File: src/rtl/inst_mem_loader.sv
// Byte-stream loader for the instruction store, with a combinational big-endian
// word-read port for the fetch stage. Holds the processor until a load completes.
module inst_mem_loader #(
    parameter int DEPTH  = 128,
    parameter int ADDR_W = 7
) (
    input  logic              clk,
    input  logic              reset,
    input  logic              ld_start,
    input  logic              ld_valid,
    input  logic [7:0]        ld_byte,
    input  logic              ld_last,
    output logic              ld_ready,
    input  logic [29:0]       rd_pc,
    output logic [31:0]       rd_inst,
    output logic              cpu_hold,
    output logic              done,
    output logic              error,
    output logic [ADDR_W:0]   byte_count,
    output logic [7:0]        checksum
);

    localparam logic [2:0] S_IDLE = 3'd0;
    localparam logic [2:0] S_LOAD = 3'd1;
    localparam logic [2:0] S_PAD  = 3'd2;
    localparam logic [2:0] S_DONE = 3'd3;
    localparam logic [2:0] S_ERR  = 3'd4;

    localparam logic [ADDR_W:0] FULL = DEPTH[ADDR_W:0];
    localparam logic [ADDR_W:0] ONE  = {{ADDR_W{1'b0}}, 1'b1};

    logic [2:0]        state;
    logic [ADDR_W:0]   addr;
    logic [ADDR_W:0]   addr_nxt;
    logic [7:0]        mem [DEPTH];
    logic              accept;
    logic              wr_en;
    logic [7:0]        wr_data;
    logic [ADDR_W-3:0] pc;

    // Handshake and write-port decode; ld_start always wins over a pending write.
    always_comb begin
        ld_ready = (state == S_LOAD) && (addr < FULL);
        accept   = ld_ready && ld_valid && !ld_start;
        addr_nxt = addr + ONE;
        if (accept) begin
            wr_en   = 1'b1;
            wr_data = ld_byte;
        end else if ((state == S_PAD) && !ld_start) begin
            wr_en   = 1'b1;
            wr_data = 8'h00;
        end else begin
            wr_en   = 1'b0;
            wr_data = 8'h00;
        end
    end

    // Loader state machine; done/cpu_hold follow the DONE state one cycle later.
    always_ff @(posedge clk or posedge reset) begin
        if (reset) begin
            state      <= S_IDLE;
            addr       <= '0;
            byte_count <= '0;
            checksum   <= 8'h00;
            done       <= 1'b0;
            error      <= 1'b0;
            cpu_hold   <= 1'b1;
        end else if (ld_start) begin
            state      <= S_LOAD;
            addr       <= '0;
            byte_count <= '0;
            checksum   <= 8'h00;
            done       <= 1'b0;
            error      <= 1'b0;
            cpu_hold   <= 1'b1;
        end else begin
            done     <= (state == S_DONE);
            cpu_hold <= (state != S_DONE);
            case (state)
                S_LOAD: begin
                    if (accept) begin
                        addr       <= addr_nxt;
                        byte_count <= byte_count + ONE;
                        checksum   <= checksum + ld_byte;
                        if (ld_last) begin
                            state <= (addr_nxt[1:0] == 2'b00) ? S_DONE : S_PAD;
                        end
                    end else if (ld_valid && (addr == FULL)) begin
                        state <= S_ERR;
                        error <= 1'b1;
                    end
                end
                S_PAD: begin
                    addr       <= addr_nxt;
                    byte_count <= byte_count + ONE;
                    if (addr_nxt[1:0] == 2'b00) begin
                        state <= S_DONE;
                    end
                end
                default: begin
                end
            endcase
        end
    end

    // Store array; contents deliberately survive reset.
    always_ff @(posedge clk) begin
        if (wr_en) begin
            mem[addr[ADDR_W-1:0]] <= wr_data;
        end
    end

    // Big-endian word read; upper pc bits are dropped so addresses wrap.
    always_comb begin
        pc      = rd_pc[ADDR_W-3:0];
        rd_inst = {mem[{pc, 2'b00}], mem[{pc, 2'b01}], mem[{pc, 2'b10}], mem[{pc, 2'b11}]};
    end

endmodule
File: config.mk
export PLATFORM = ihp-sg13g2
export DESIGN_NAME = inst_mem_loader
export DESIGN_NICKNAME = d
export VERILOG_FILES = /design/src/rtl/inst_mem_loader.sv
export SDC_FILE = /design/constraint.sdc
export NUM_CORES = 1
export LEC_CHECK = 0
export BUFFER_PORTS_ARGS = -buffer_cell sg13g2_buf_2
export CAP_MARGIN = 25
export CORE_UTILIZATION = 45
export DETAILED_ROUTE_END_ITERATION = 10
export MAX_ROUTING_LAYER = Metal4
export PLACE_DENSITY = 0.74
export SETUP_SLACK_MARGIN = 0.1
export SLEW_MARGIN = 20
export SYNTH_ARGS = -nofsm -noshare
export SYNTH_HDL_FRONTEND = slang
export SYNTH_SLANG_ARGS = --single-unit
File: constraint.sdc
create_clock -name clk -period 3.55 [get_ports clk]
set_clock_uncertainty 0.1 [all_clocks]
set_input_delay 0.1775 -clock clk [delete_from_list [all_inputs] [get_ports clk]]
set_output_delay 0.1775 -clock clk [all_outputs]
set_load 0.005 [all_outputs]
==> results_dict.tcl, run 1 <==
set metrics [dict create \
    netSwitchingFraction_pct 14.9 \
    wirelength_um 166000 \
    final_max_slew_viol_count 0 \
    route.metal4.wl_um 2600 \
    detail_route.first_pass.iterations 5 \
    timing.critical_path.from_type "flip-flop" \
    die_height_um 486 \
    hold_viol 0 \
    initialDrtViolationCount 1125 \
    drt.antenna.violating_nets 0 \
    synth.ff_latch_count 1054 \
    power.sequential.fraction_pct 56.8 \
    final.period_utilization_pct 76.6 \
    drt_drc_violations_left 0 \
    ctsHoldBuffers 7 \
    hold_path.startpoint "ld_byte[6]" \
    setup_repair_after_global_routing_missed_its_margin "false" \
    initial_core_util_pct 45.2 \
    rr_worst_depth 10 \
    hold_path_depth 4 \
    cts_sinks 1054 \
    avgRoutedWirePerCell_um 36.2 \
    rows 119 \
    syn-instance-count 3341 \
    htreeDepth 5 \
    fanout_violations 1 \
    hp-class "in2reg" \
    cp.arrival_ns 2.91 \
    layout.cells.most_common "sg13g2_dfrbpq_1" \
    flow.area_growth_from_synthesis_pct 15.1 \
    largest_family_of_logic_cells_by_synthesized_area "multiplexers" \
    synth-xor-area-share_pct 0.396 \
    worstReg2RegEnd "mem[84][0]" \
    horizontal_die_dimension_um 486 \
    cts_tree "built" \
    synth.distinct_cells 39 \
    failed_checks "max-fanout violations" \
    endpoint_kind "flip-flop" \
    globalRoute.totalOverflow 0 \
    timing.slew.headroom_pct 71.6 \
    topRoutingLayerUsed "Metal4" \
    via_count_of_the_first_global_routing_pass 31000 \
    detailroute.wirelength.metal3_um 79100 \
    worst_hold_path.endpoint "checksum[7]" \
    p_total_mw 28.5 \
    placement.io_buffers 69 \
    wp_data_required_ns 3.74 \
    grtUsageTotal_pct 12.3 \
    root_buffer "sg13g2_buf_16" \
    fmax_mhz 368 \
    power.density_cell_area_nw_per_um2 270 \
    routabilityCongestion 0.624 \
    tns_ns 0 \
    synth.area.mux_share_pct 31.7 \
    io_pins 95 \
    synth_simple_gate_area_share_pct 3.87 \
    antenna_found_initial 0 \
    grt_pass1_wl_um 246000 \
    worst_tran_pin_value_ns 0.713 \
    clk_path_buf_depth 4 \
    cell_internal_pwr_mw 24.3 \
    ys.warnings.count 1 \
    comb_power_share_pct 3.7 \
    via_per_inst 6.19 \
    worst-setup-path-type "reg2reg" \
    fin_crit_ns 2.72 \
    cts.repair_timing.setup_buffer_count 0 \
    power.leakage_nw 6840 \
    placeableCoreArea_sq_um 203000 \
    place_hpwl_um 123000 \
    post_synth_instance_area_sq_um 91700 \
    final_layout_size_suffix_gt1_share_pct 8.08 \
    drv.max_cap_violation_count 0 \
    drt-metal2-wl_um 83900 \
    tap-cell-count 0 \
    post_route_cell_area_sq_um 106000 \
    postCtsResizedCells 0 \
    vias 28300 \
    setup.worst_path.start "state[0]" \
    clock_edge_transition_at_the_registers_on_the_reported_setup_and_hold_paths_ns 0.03 \
    outcome "finished with violations" \
    r2r_setup_slk_ns 0.83 \
    seq_area_frac_synth_pct 56.3 \
    dpl-instance-area_sq_um 97000 \
    syn_avg_cell_area_sq_um 27.4 \
    insertedDiodeCount 0 \
    synth_compound_gate_area_share_pct 1.60 \
    report.final.setup_viol 0 \
    final_cell_mix "sg13g2_dfrbpq_1, sg13g2_tiehi, sg13g2_mux2_1" \
    final_net_count 4617 \
    cts_buffers 181 \
    p_sw_mw 4.25 \
    clock_insertion_delay_at_the_later_pin_of_the_skew_report_ns 0.41 \
    clockPowerShare_pct 39.5 \
    max-vdd-ir-drop_mv 4.93 \
    timing.critical_path.fanout_max 8 \
    worst_r2r_startpoint "state[0]" \
    die_footprint_sq_um 237000 \
    maximum_number_of_pins_on_one_net_before_global_route_repair 17 \
]
layer usage:
layer | vias up | global-route usage, %
Metal4 | 0 | 0.0297
Metal3 | 349 | 15.6
Metal5 | - | -
Metal1 | 14700 | -
Metal2 | 13300 | 20.6
power by group through the flow:
stage / clock network [mW] / registers (mW) / logic (mW)
final: 11.3 / 16.2 / 1.06
after global routing: 11.7 / 16.2 / 1.14
after CTS: 11.3 / 16.2 / 1.04
after detailed placement: 0 / 16.3 / 1.03
after global placement: 0 / 16.3 / 1.03
after floorplan: 0 / 16.3 / 0.885
state kept, by name, indices dropped and copies added, names as in the netlist:
register    flops
mem          1024
addr            8
byte_count      8
checksum        8
state           3
cpu_hold        1
done            1
error           1
per-stage QoR:
step | instances | setup WS, ns | utilization [%] | hold WS, ns
after floorplan | 4364 | 1.88 | - | 0.162
after global placement | 4384 | 0.939 | 47.8 | 0.170
after detailed placement | 4384 | 0.876 | 47.8 | 0.175
after CTS | 4577 | 0.844 | 52.0 | 0.00384
after global routing | 4577 | 0.535 | 52.0 | 0.0265
final | 4577 | 0.832 | 52.0 | 0.0750
worst max-delay path, stage by stage, from the launching register on:
cell	delay, ns
sg13g2_dfrbpq_1	0.21
sg13g2_nor2b_2	0.17
sg13g2_nand4_1	0.35
sg13g2_nor2_1	0.23
sg13g2_buf_1	0.19
sg13g2_buf_1	0.16
sg13g2_and2_1	0.33
sg13g2_buf_1	0.24
sg13g2_buf_1	0.24
sg13g2_buf_1	0.22
sg13g2_mux2_1	0.14
worst max-delay path by stage:
| stage | to | slack [ns] | cells past startpoint |
|---|---|---|---|
| finish | mem[84][0] | 0.83 | 10 |
| global route | mem[68][0] | 0.53 | 10 |
| CTS | mem[68][0] | 0.84 | 10 |
| detailed placement | mem[108][0] | 0.88 | 10 |
| global placement | mem[104][0] | 0.94 | 10 |
| floorplan | rd_inst[10] | 1.88 | 6 |
cell families after synthesis:
kind of cell / Yosys count
other: 1
muxes: 1254
and+or+nand+nor: 423
AOI/OAI and AO/OA: 158
DFF: 1054
buffers and inverters: 426
xor gates and xnor gates: 25
layout make-up:
type	count	area (sq um)
fillers	10100	97200
flip-flops and latches	1054	51600
multi-input cells	1860	34500
clock buffers	185	8390
tie cells	1024	7430
repair buffers	444	3520
inverters	9	50.8
clock inverters	1	7.26
Yosys cell counts (all sizes together):
library cell | instances | share of area (%)
a21o | 3 | 0.042
a21oi | 10 | 0.10
a221oi | 3 | 0.048
a22oi | 2 | 0.024
and2 | 16 | 0.16
and3 | 2 | 0.028
and4 | 4 | 0.063
buf | 417 | 6.0
dfrbpq | 1054 | 56
inv | 9 | 0.055
mux2 | 936 | 19
mux4 | 318 | 13
nand2 | 226 | 1.9
nand2b | 14 | 0.16
nand3 | 9 | 0.089
nand3b | 4 | 0.055
nand4 | 7 | 0.083
nor2 | 115 | 1.1
nor2b | 11 | 0.12
nor3 | 7 | 0.069
nor4 | 3 | 0.036
o21ai | 140 | 1.4
or2 | 4 | 0.040
or3 | 1 | 0.014
tiehi | 1 | 0.0079
xnor2 | 14 | 0.22
xor2 | 11 | 0.17
Note: power is estimated with default switching activity, not from simulation.
==> run 2, diff against run 1 <==
--- a/config.mk
+++ b/config.mk
@@ -5,12 +5,13 @@
 export SDC_FILE = /design/constraint.sdc
 export NUM_CORES = 1
 export LEC_CHECK = 0
+export ABC_AREA = 1
 export BUFFER_PORTS_ARGS = -buffer_cell sg13g2_buf_2
 export CAP_MARGIN = 25
 export CORE_UTILIZATION = 45
 export DETAILED_ROUTE_END_ITERATION = 10
 export MAX_ROUTING_LAYER = Metal4
-export PLACE_DENSITY = 0.74
+export PLACE_DENSITY = 0.76
 export SETUP_SLACK_MARGIN = 0.1
 export SLEW_MARGIN = 20
 export SYNTH_ARGS = -nofsm -noshare
==> constraint.sdc (replaced) <==
create_clock -name clk -period 2.3 [get_ports clk]
set_clock_uncertainty 0.1 [all_clocks]
set_input_delay 0.115 -clock clk [delete_from_list [all_inputs] [get_ports clk]]
set_output_delay 0.115 -clock clk [all_outputs]
set_load 0.005 [all_outputs]
==> run 2 against run 1 <==
Against the previous run:
- the run still ends with max-fanout violations unresolved
- first-iteration DRC count grew to 2.8 times the previous value
- non-clock buffer count up 592
- synthesized cell count up 77%
- setup slack got worse by 0.64 ns
- die area is 5.3% higher
- routed wire length grew 26%
- hold slack gained 0.11 ns
- final area grew 6.5%
- highest routed layer unchanged
- count of clock-buffer cells in the layout stayed put
- global-route usage grew 2.1 points
- flip-flop and latch count is the same
- critical endpoint is now mem[27][5]
==> results_dict.tcl, run 2 <==
set metrics [dict create \
    r2r_setup_slk_ns 0.19 \
    largest_reg_flops 1024 \
    hp-class "in2reg" \
    crit_path_end "mem[27][5]" \
    via_per_inst 6.02 \
    clock_edge_transition_at_the_registers_on_the_reported_setup_and_hold_paths_ns 0.02 \
    final_cell_mix "sg13g2_o21ai_1, sg13g2_nand2_1, sg13g2_dfrbpq_1" \
    die_footprint_sq_um 249000 \
    globalRoute.totalOverflow 0 \
    worst_r2r_startpoint "state[0]" \
    placement.io_buffers 69 \
    root_buffer "sg13g2_buf_16" \
    critical_path_buf_inv_count 6 \
    max-vdd-ir-drop_mv 13.8 \
    detail_route.first_pass.iterations 7 \
    wirelength_um 208000 \
    synthDominantAreaCellType "sg13g2_dfrbpq_1" \
    final_net_count 7539 \
    p_sw_mw 7.70 \
    final_layout_size_suffix_gt1_share_pct 8.12 \
    antenna_found_initial 1 \
    synth.ff_latch_count 1054 \
    avgRoutedWirePerCell_um 27.8 \
    number_of_fill_cells_in_the_layout 11700 \
    htreeDepth 5 \
    drv.max_cap_violation_count 0 \
    grt_pass1_wl_um 312000 \
    crit_path_cell_trace "inv_8, nor3_2, and2_1, a21oi_2, nand2_2, inv_2, nor2_2, nand2_2, buf_1, nor3_2, buf_1, buf_1, nand2_1, buf_2, o21ai_1" \
    io_pins 95 \
    layout.cells.most_common "sg13g2_o21ai_1" \
    worst_tran_pin_value_ns 0.776 \
    timing.critical_path.from_type "flip-flop" \
    drt_drc_violations_left 0 \
    wp_data_required_ns 2.46 \
    p_total_mw 45.4 \
    outcome "finished with violations" \
    worstReg2RegEnd "mem[27][5]" \
    synth.distinct_cells 35 \
    endpoint_kind "flip-flop" \
    rows 122 \
    syn_avg_cell_area_sq_um 16.4 \
    cts_sinks 1054 \
    cpMaxStageDelayCell "sg13g2_dfrbpq_1" \
    clock_insertion_delay_at_the_later_pin_of_the_skew_report_ns 0.41 \
    cell_repeated_most_along_the_worst_path "sg13g2_buf_1" \
    route.metal4.wl_um 12500 \
    grtUsageTotal_pct 14.4 \
    synth-main-ff-cell "sg13g2_dfrbpq_1" \
    seq_area_frac_synth_pct 53.3 \
    place_hpwl_um 157000 \
    cell_internal_pwr_mw 37.7 \
    detailroute.wirelength.metal3_um 90600 \
    critical-path-top-delay-family "simple AND/OR/NAND/NOR gates" \
    post_synth_instance_area_sq_um 96900 \
    ys.warnings.count 1 \
    routabilityCongestion 0.589 \
    synth.most_common_cell "sg13g2_o21ai_1" \
    netSwitchingFraction_pct 17.0 \
    timing.critical_path.fanout_max 8 \
    synth.top_cells.by_count "sg13g2_o21ai_1, sg13g2_nand2_1, sg13g2_dfrbpq_1" \
    clockPowerShare_pct 38.4 \
    timing.critical_path.depth 15 \
    setup.worst_path.start "state[0]" \
    max_incr_delay_on_cp_ns 0.23 \
    initialDrtViolationCount 3150 \
    tap-cell-count 0 \
    insertedDiodeCount 0 \
    initial_core_util_pct 45.3 \
    hold_viol 0 \
    timing.slew.headroom_pct 69.1 \
    setup_repair_after_global_routing_missed_its_margin "false" \
    flow.area_growth_from_synthesis_pct 16.0 \
    horizontal_die_dimension_um 499 \
    report.final.setup_viol 0 \
    power.density_cell_area_nw_per_um2 404 \
    fin_crit_ns 2.11 \
    maximum_number_of_pins_on_one_net_before_global_route_repair 17 \
    via_count_of_the_first_global_routing_pass 43900 \
    vias 45200 \
    fanout_violations 1 \
    worst-setup-path-type "reg2reg" \
    failed_checks "max-fanout violations" \
    power.sequential.fraction_pct 55.7 \
    power.leakage_nw 7000 \
    cts_buffers 181 \
    rr_worst_depth 15 \
    synthDominantCellAreaShare_pct 53.3 \
    drt-metal2-wl_um 105000 \
    syn-instance-count 5901 \
    synthTopCellsByArea "sg13g2_dfrbpq_1, sg13g2_o21ai_1, sg13g2_nand2_1" \
    fmax_mhz 475 \
    comb_power_share_pct 5.9 \
    tns_ns 0 \
    drt.antenna.violating_nets 0 \
    die_height_um 499 \
    placeableCoreArea_sq_um 214000 \
    final.period_utilization_pct 91.5 \
    cp.arrival_ns 2.27 \
    clk_path_buf_depth 4 \
    cts_tree "built" \
    final_max_slew_viol_count 0 \
]
==> run 2: changes by cell type after synthesis, sizes merged, moves of 62 or more <==
cell	previous run	this run
nand2b	14	153
inv	9	232
nand3	9	221
nand2	226	1329
mux2	936	3
mux4	318	0
a21o	3	152
buf	417	647
a22oi	2	64
o21ai	140	1386
a21oi	10	489
==> run 2: how the worst min path moves through the flow <==
| stage | to | from | cells after the start | slack, ns |
|---|---|---|---|---|
| final | addr[2] | ld_start | 3 | 0.18 |
| after global placement | mem[99][1] | mem[99][1] | 2 | 0.18 |
| after detailed placement | mem[34][5] | mem[34][5] | 2 | 0.18 |
| after global routing | addr[2] | ld_start | 3 | 0.12 |
| after floorplan | mem[100][2] | mem[100][2] | 2 | 0.16 |
| after CTS | addr[2] | ld_start | 3 | 0.09 |
==> run 2: logic make-up after synthesis <==
kind of cell    synth area share, %
compound gates                 20.4
xor+xnor                     0.0899
buf+inv                        10.9
flops                          53.3
mux                          0.0562
other cells                 0.00749
simple gates                   15.3
==> run 2: what timing repair did <==
item / 4_1_cts / 5_1_grt
setup endpoints to repair: 85 / 378
setup buffers: 4 / 9
gates resized for setup: 5 / 49
pin swaps: 1 / 6
hold buffers: 19 / 0
hold endpoints to repair: 28 / 0
==> run 2: per-stage QoR <==
stage / setup WS, ns / instances / hold WS [ns] / instance area, sq um / utilization [%]
after detailed placement: 0.0357 / 7282 / 0.180 / 103000 / 48.4
after floorplan: 0.411 / 6924 / 0.164 / 104000 / -
after global placement: 0.146 / 7280 / 0.175 / 103000 / 48.4
after global routing: 0.0422 / 7499 / 0.116 / 112000 / 52.6
after CTS: 0.108 / 7491 / 0.0943 / 112000 / 52.5
final: 0.195 / 7499 / 0.182 / 112000 / 52.6
==> run 2: tightest hold or removal path, delay by kind of cell <==
| family | cells | cell delay (ns) |
|---|---|---|
| buffers and inverters | 2 | 0.48 |
| and+or+nand+nor | 1 | 0.06 |
==> run 2: layer usage <==
metal	track usage [%]	share of wire (%)	vias to the layer above
Metal1	-	-	22700
Metal2	25.6	50	20900
Metal3	16.5	44	1588
Metal4	0.665	6.0	0
Metal5	-	0	-
==> run 2: layout make-up <==
cell class	instances	area, sq um	share of cell area, %
timing repair buffer	1036	8890	7.91
sequential	1054	51600	45.9
inverter	232	1290	1.14
clock buffer	185	8390	7.46
tie	1024	7430	6.61
multi-input combinational	3967	34800	30.9
clock inverter	1	7.26	0.00646
==> run 2: power by group through the flow <==
stage,Combinational (mW),Clock (mW),Sequential [mW]
floorplan,1.63,0,25.4
global placement,2.49,0,25.5
detailed placement,2.53,0,25.5
CTS,2.61,17.4,25.3
global route,2.95,18.1,25.3
finish,2.68,17.4,25.3
==> run 3, diff against run 2 <==
--- a/config.mk
+++ b/config.mk
@@ -8,10 +8,10 @@
 export ABC_AREA = 1
 export BUFFER_PORTS_ARGS = -buffer_cell sg13g2_buf_2
 export CAP_MARGIN = 25
-export CORE_UTILIZATION = 45
+export CORE_UTILIZATION = 29
 export DETAILED_ROUTE_END_ITERATION = 10
 export MAX_ROUTING_LAYER = Metal4
-export PLACE_DENSITY = 0.76
+export PLACE_DENSITY = 0.56
 export SETUP_SLACK_MARGIN = 0.1
 export SLEW_MARGIN = 20
 export SYNTH_ARGS = -nofsm -noshare
==> run 3 against run 2 <==
Against the previous run:
- the run still ends with max-fanout violations unresolved
- final area up 0.77%
- critical endpoint is now rd_inst[20]
- total power up 0.93%
- sequential power about the same
- routed wire length up 6.7%
- fmax up 3.3%
- critical path type is now in2out
- count of clock-buffer cells in the layout unchanged
- hold slack worse by 0.023 ns
==> results_dict.tcl, run 3 (synthesized netlist as in run 2, its figures left out) <==
set metrics [dict create \
    outcome "finished with violations" \
    failed_checks "max-fanout violations" \
    final_max_slew_viol_count 0 \
    number_of_fill_cells_in_the_layout 21500 \
    p_total_mw 45.8 \
    timing.critical_path.from_type "input pin" \
    fin_crit_ns 2.04 \
    timing.critical_path.fanout_max 8 \
    avgRoutedWirePerCell_um 29.6 \
    max-vdd-ir-drop_mv 30.7 \
    layout.cells.most_common "sg13g2_o21ai_1" \
    hold_slack_ns 0.160 \
    cts_tree "built" \
    worstReg2RegEnd "mem[53][6]" \
    final_cell_mix "sg13g2_o21ai_1, sg13g2_nand2_1, sg13g2_dfrbpq_1" \
    tns_ns 0 \
    post_route_cell_area_sq_um 113000 \
    detail_route.first_pass.iterations 5 \
    drt.antenna.violating_nets 0 \
    worst-setup-path-type "in2out" \
    rr_worst_depth 14 \
    io_pins 95 \
    initialDrtViolationCount 2349 \
    setup_repair_after_global_routing_missed_its_margin "true" \
    report.final.setup_viol 0 \
    final_layout_size_suffix_gt1_share_pct 8.70 \
    flow.area_growth_from_synthesis_pct 16.9 \
    rows 152 \
    htreeDepth 5 \
    root_buffer "sg13g2_buf_16" \
    worst_tran_pin_value_ns 0.453 \
    fanout_violations 1 \
    horizontal_die_dimension_um 613 \
    clk_path_buf_depth 4 \
    dpl-instance-area_sq_um 104000 \
    hold_path_depth 3 \
    hold_viol 0 \
    hold_path.startpoint "ld_start" \
    die_footprint_sq_um 376000 \
    insertedDiodeCount 0 \
    cp.arrival_ns 1.82 \
    hp-class "in2reg" \
    die_height_um 613 \
    endpoint_kind "output pin" \
    grt_pass1_wl_um 329000 \
    tap-cell-count 0 \
    drv.max_cap_violation_count 0 \
    wirelength_um 222000 \
    cts_buffers 181 \
    place.detailed.instances 7290 \
    initial_core_util_pct 29.2 \
    cts_sinks 1054 \
    setup.worst_path.start "rd_pc[2]" \
    power.leakage_nw 14200 \
    power.density_cell_area_nw_per_um2 404 \
    via_per_inst 5.86 \
    placement.io_buffers 69 \
    finalNonFillerCells 7508 \
    final.period_utilization_pct 88.6 \
    r2r_setup_slk_ns 0.28 \
    antenna_found_initial 7 \
    final_net_count 7547 \
    drt_drc_violations_left 0 \
    largest_reg_flops 1024 \
    clock_edge_transition_at_the_registers_on_the_reported_setup_and_hold_paths_ns 0.02 \
    timing.slew.headroom_pct 81.9 \
    wp_data_required_ns 2.09 \
    place_hpwl_um 169000 \
    via_count_of_the_first_global_routing_pass 44700 \
    grtUsageTotal_pct 10.2 \
    worst_r2r_startpoint "state[0]" \
    routabilityCongestion 0.555 \
    clock_insertion_delay_at_the_later_pin_of_the_skew_report_ns 0.44 \
    worst_hold_path.endpoint "byte_count[3]" \
    maximum_number_of_pins_on_one_net_before_global_route_repair 17 \
    globalRoute.totalOverflow 0 \
    placeableCoreArea_sq_um 332000 \
    fmax_mhz 491 \
    vias 44000 \
]
==> run 3: changes by cell type in the layout (fill, tap and decap cells not counted), moves of 2 or more <==
| cell | change |
|---|---|
| sg13g2_buf_1 | -30 |
| sg13g2_buf_16 | +5 |
| sg13g2_buf_2 | -22 |
| sg13g2_buf_4 | +28 |
| sg13g2_buf_8 | +21 |
| sg13g2_dlygate4sd3_1 | +6 |
| sg13g2_inv_2 | -2 |
| sg13g2_inv_4 | +2 |
| sg13g2_nand2_1 | -8 |
| sg13g2_nand2_2 | +8 |
| sg13g2_nor2_1 | -2 |
| sg13g2_nor2_2 | +2 |
| sg13g2_nor2b_1 | -2 |
| sg13g2_nor2b_2 | +2 |
==> run 3: worst max-delay path by stage <==
stage,endpoint,slack [ns],cells after the start
final,rd_inst[20],0.26,14
after global routing,mem[99][0],0.08,15
after CTS,rd_inst[25],0.08,12
after detailed placement,rd_inst[25],-0.05,12
after global placement,rd_inst[25],-0.03,12
after floorplan,mem[109][7],0.41,20
==> run 3: layout make-up <==
type	count	area, sq um	share of cell area, %
Sequential cell	1054	51600	45.6
Multi-Input combinational cell	3967	34800	30.7
Timing Repair Buffer	1044	9700	8.56
Clock buffer	185	8390	7.41
Tie cell	1024	7430	6.56
Inverter	232	1300	1.14
Clock inverter	2	10.9	0.00961
==> run 3: per-stage QoR <==
stage | setup WS [ns] | util [%]
2_1_floorplan | 0.411 | -
3_3_place_gp | -0.0336 | 31.4
3_5_place_dp | -0.0481 | 31.4
4_1_cts | 0.0785 | 34.1
5_1_grt | 0.0763 | 34.1
6_report | 0.262 | 34.1
==> run 3: timing repair <==
action,CTS,global route
gates resized for setup,13,50
setup endpoints to repair,17,308
hold buffers,25,0
endpoints found under the hold margin,44,0
setup buffers,0,7
pin swaps,4,5
==> run 3: metal layers <==
layer   up-vias  track usage (%)  wire [um]  part of all wire (%)
Metal1    22700                -          -                     -
Metal2    20400             17.4     113000                    51
Metal3      881             12.4     101000                    45
Metal4        0            0.376       8750                   3.9
Metal5        -                -          0                     0
==> run 3: report_power, final <==
group	internal (mW)	switching, mW	total, mW
combinational	0.900	1.93	2.83
clock	11.7	5.99	17.7
sequential	25.2	0.106	25.3
total	37.8	8.03	45.8
==> run 3: worst max-delay path, stage by stage <==
cell	delay [ns]
sg13g2_buf_2	0.08
sg13g2_buf_8	0.10
sg13g2_buf_8	0.10
sg13g2_buf_1	0.10
sg13g2_buf_1	0.17
sg13g2_buf_1	0.22
sg13g2_a21oi_1	0.11
sg13g2_o21ai_1	0.06
sg13g2_nand3_1	0.22
sg13g2_a21oi_1	0.13
sg13g2_nor3_1	0.06
sg13g2_a21oi_1	0.12
sg13g2_buf_8	0.12
sg13g2_buf_2	0.11
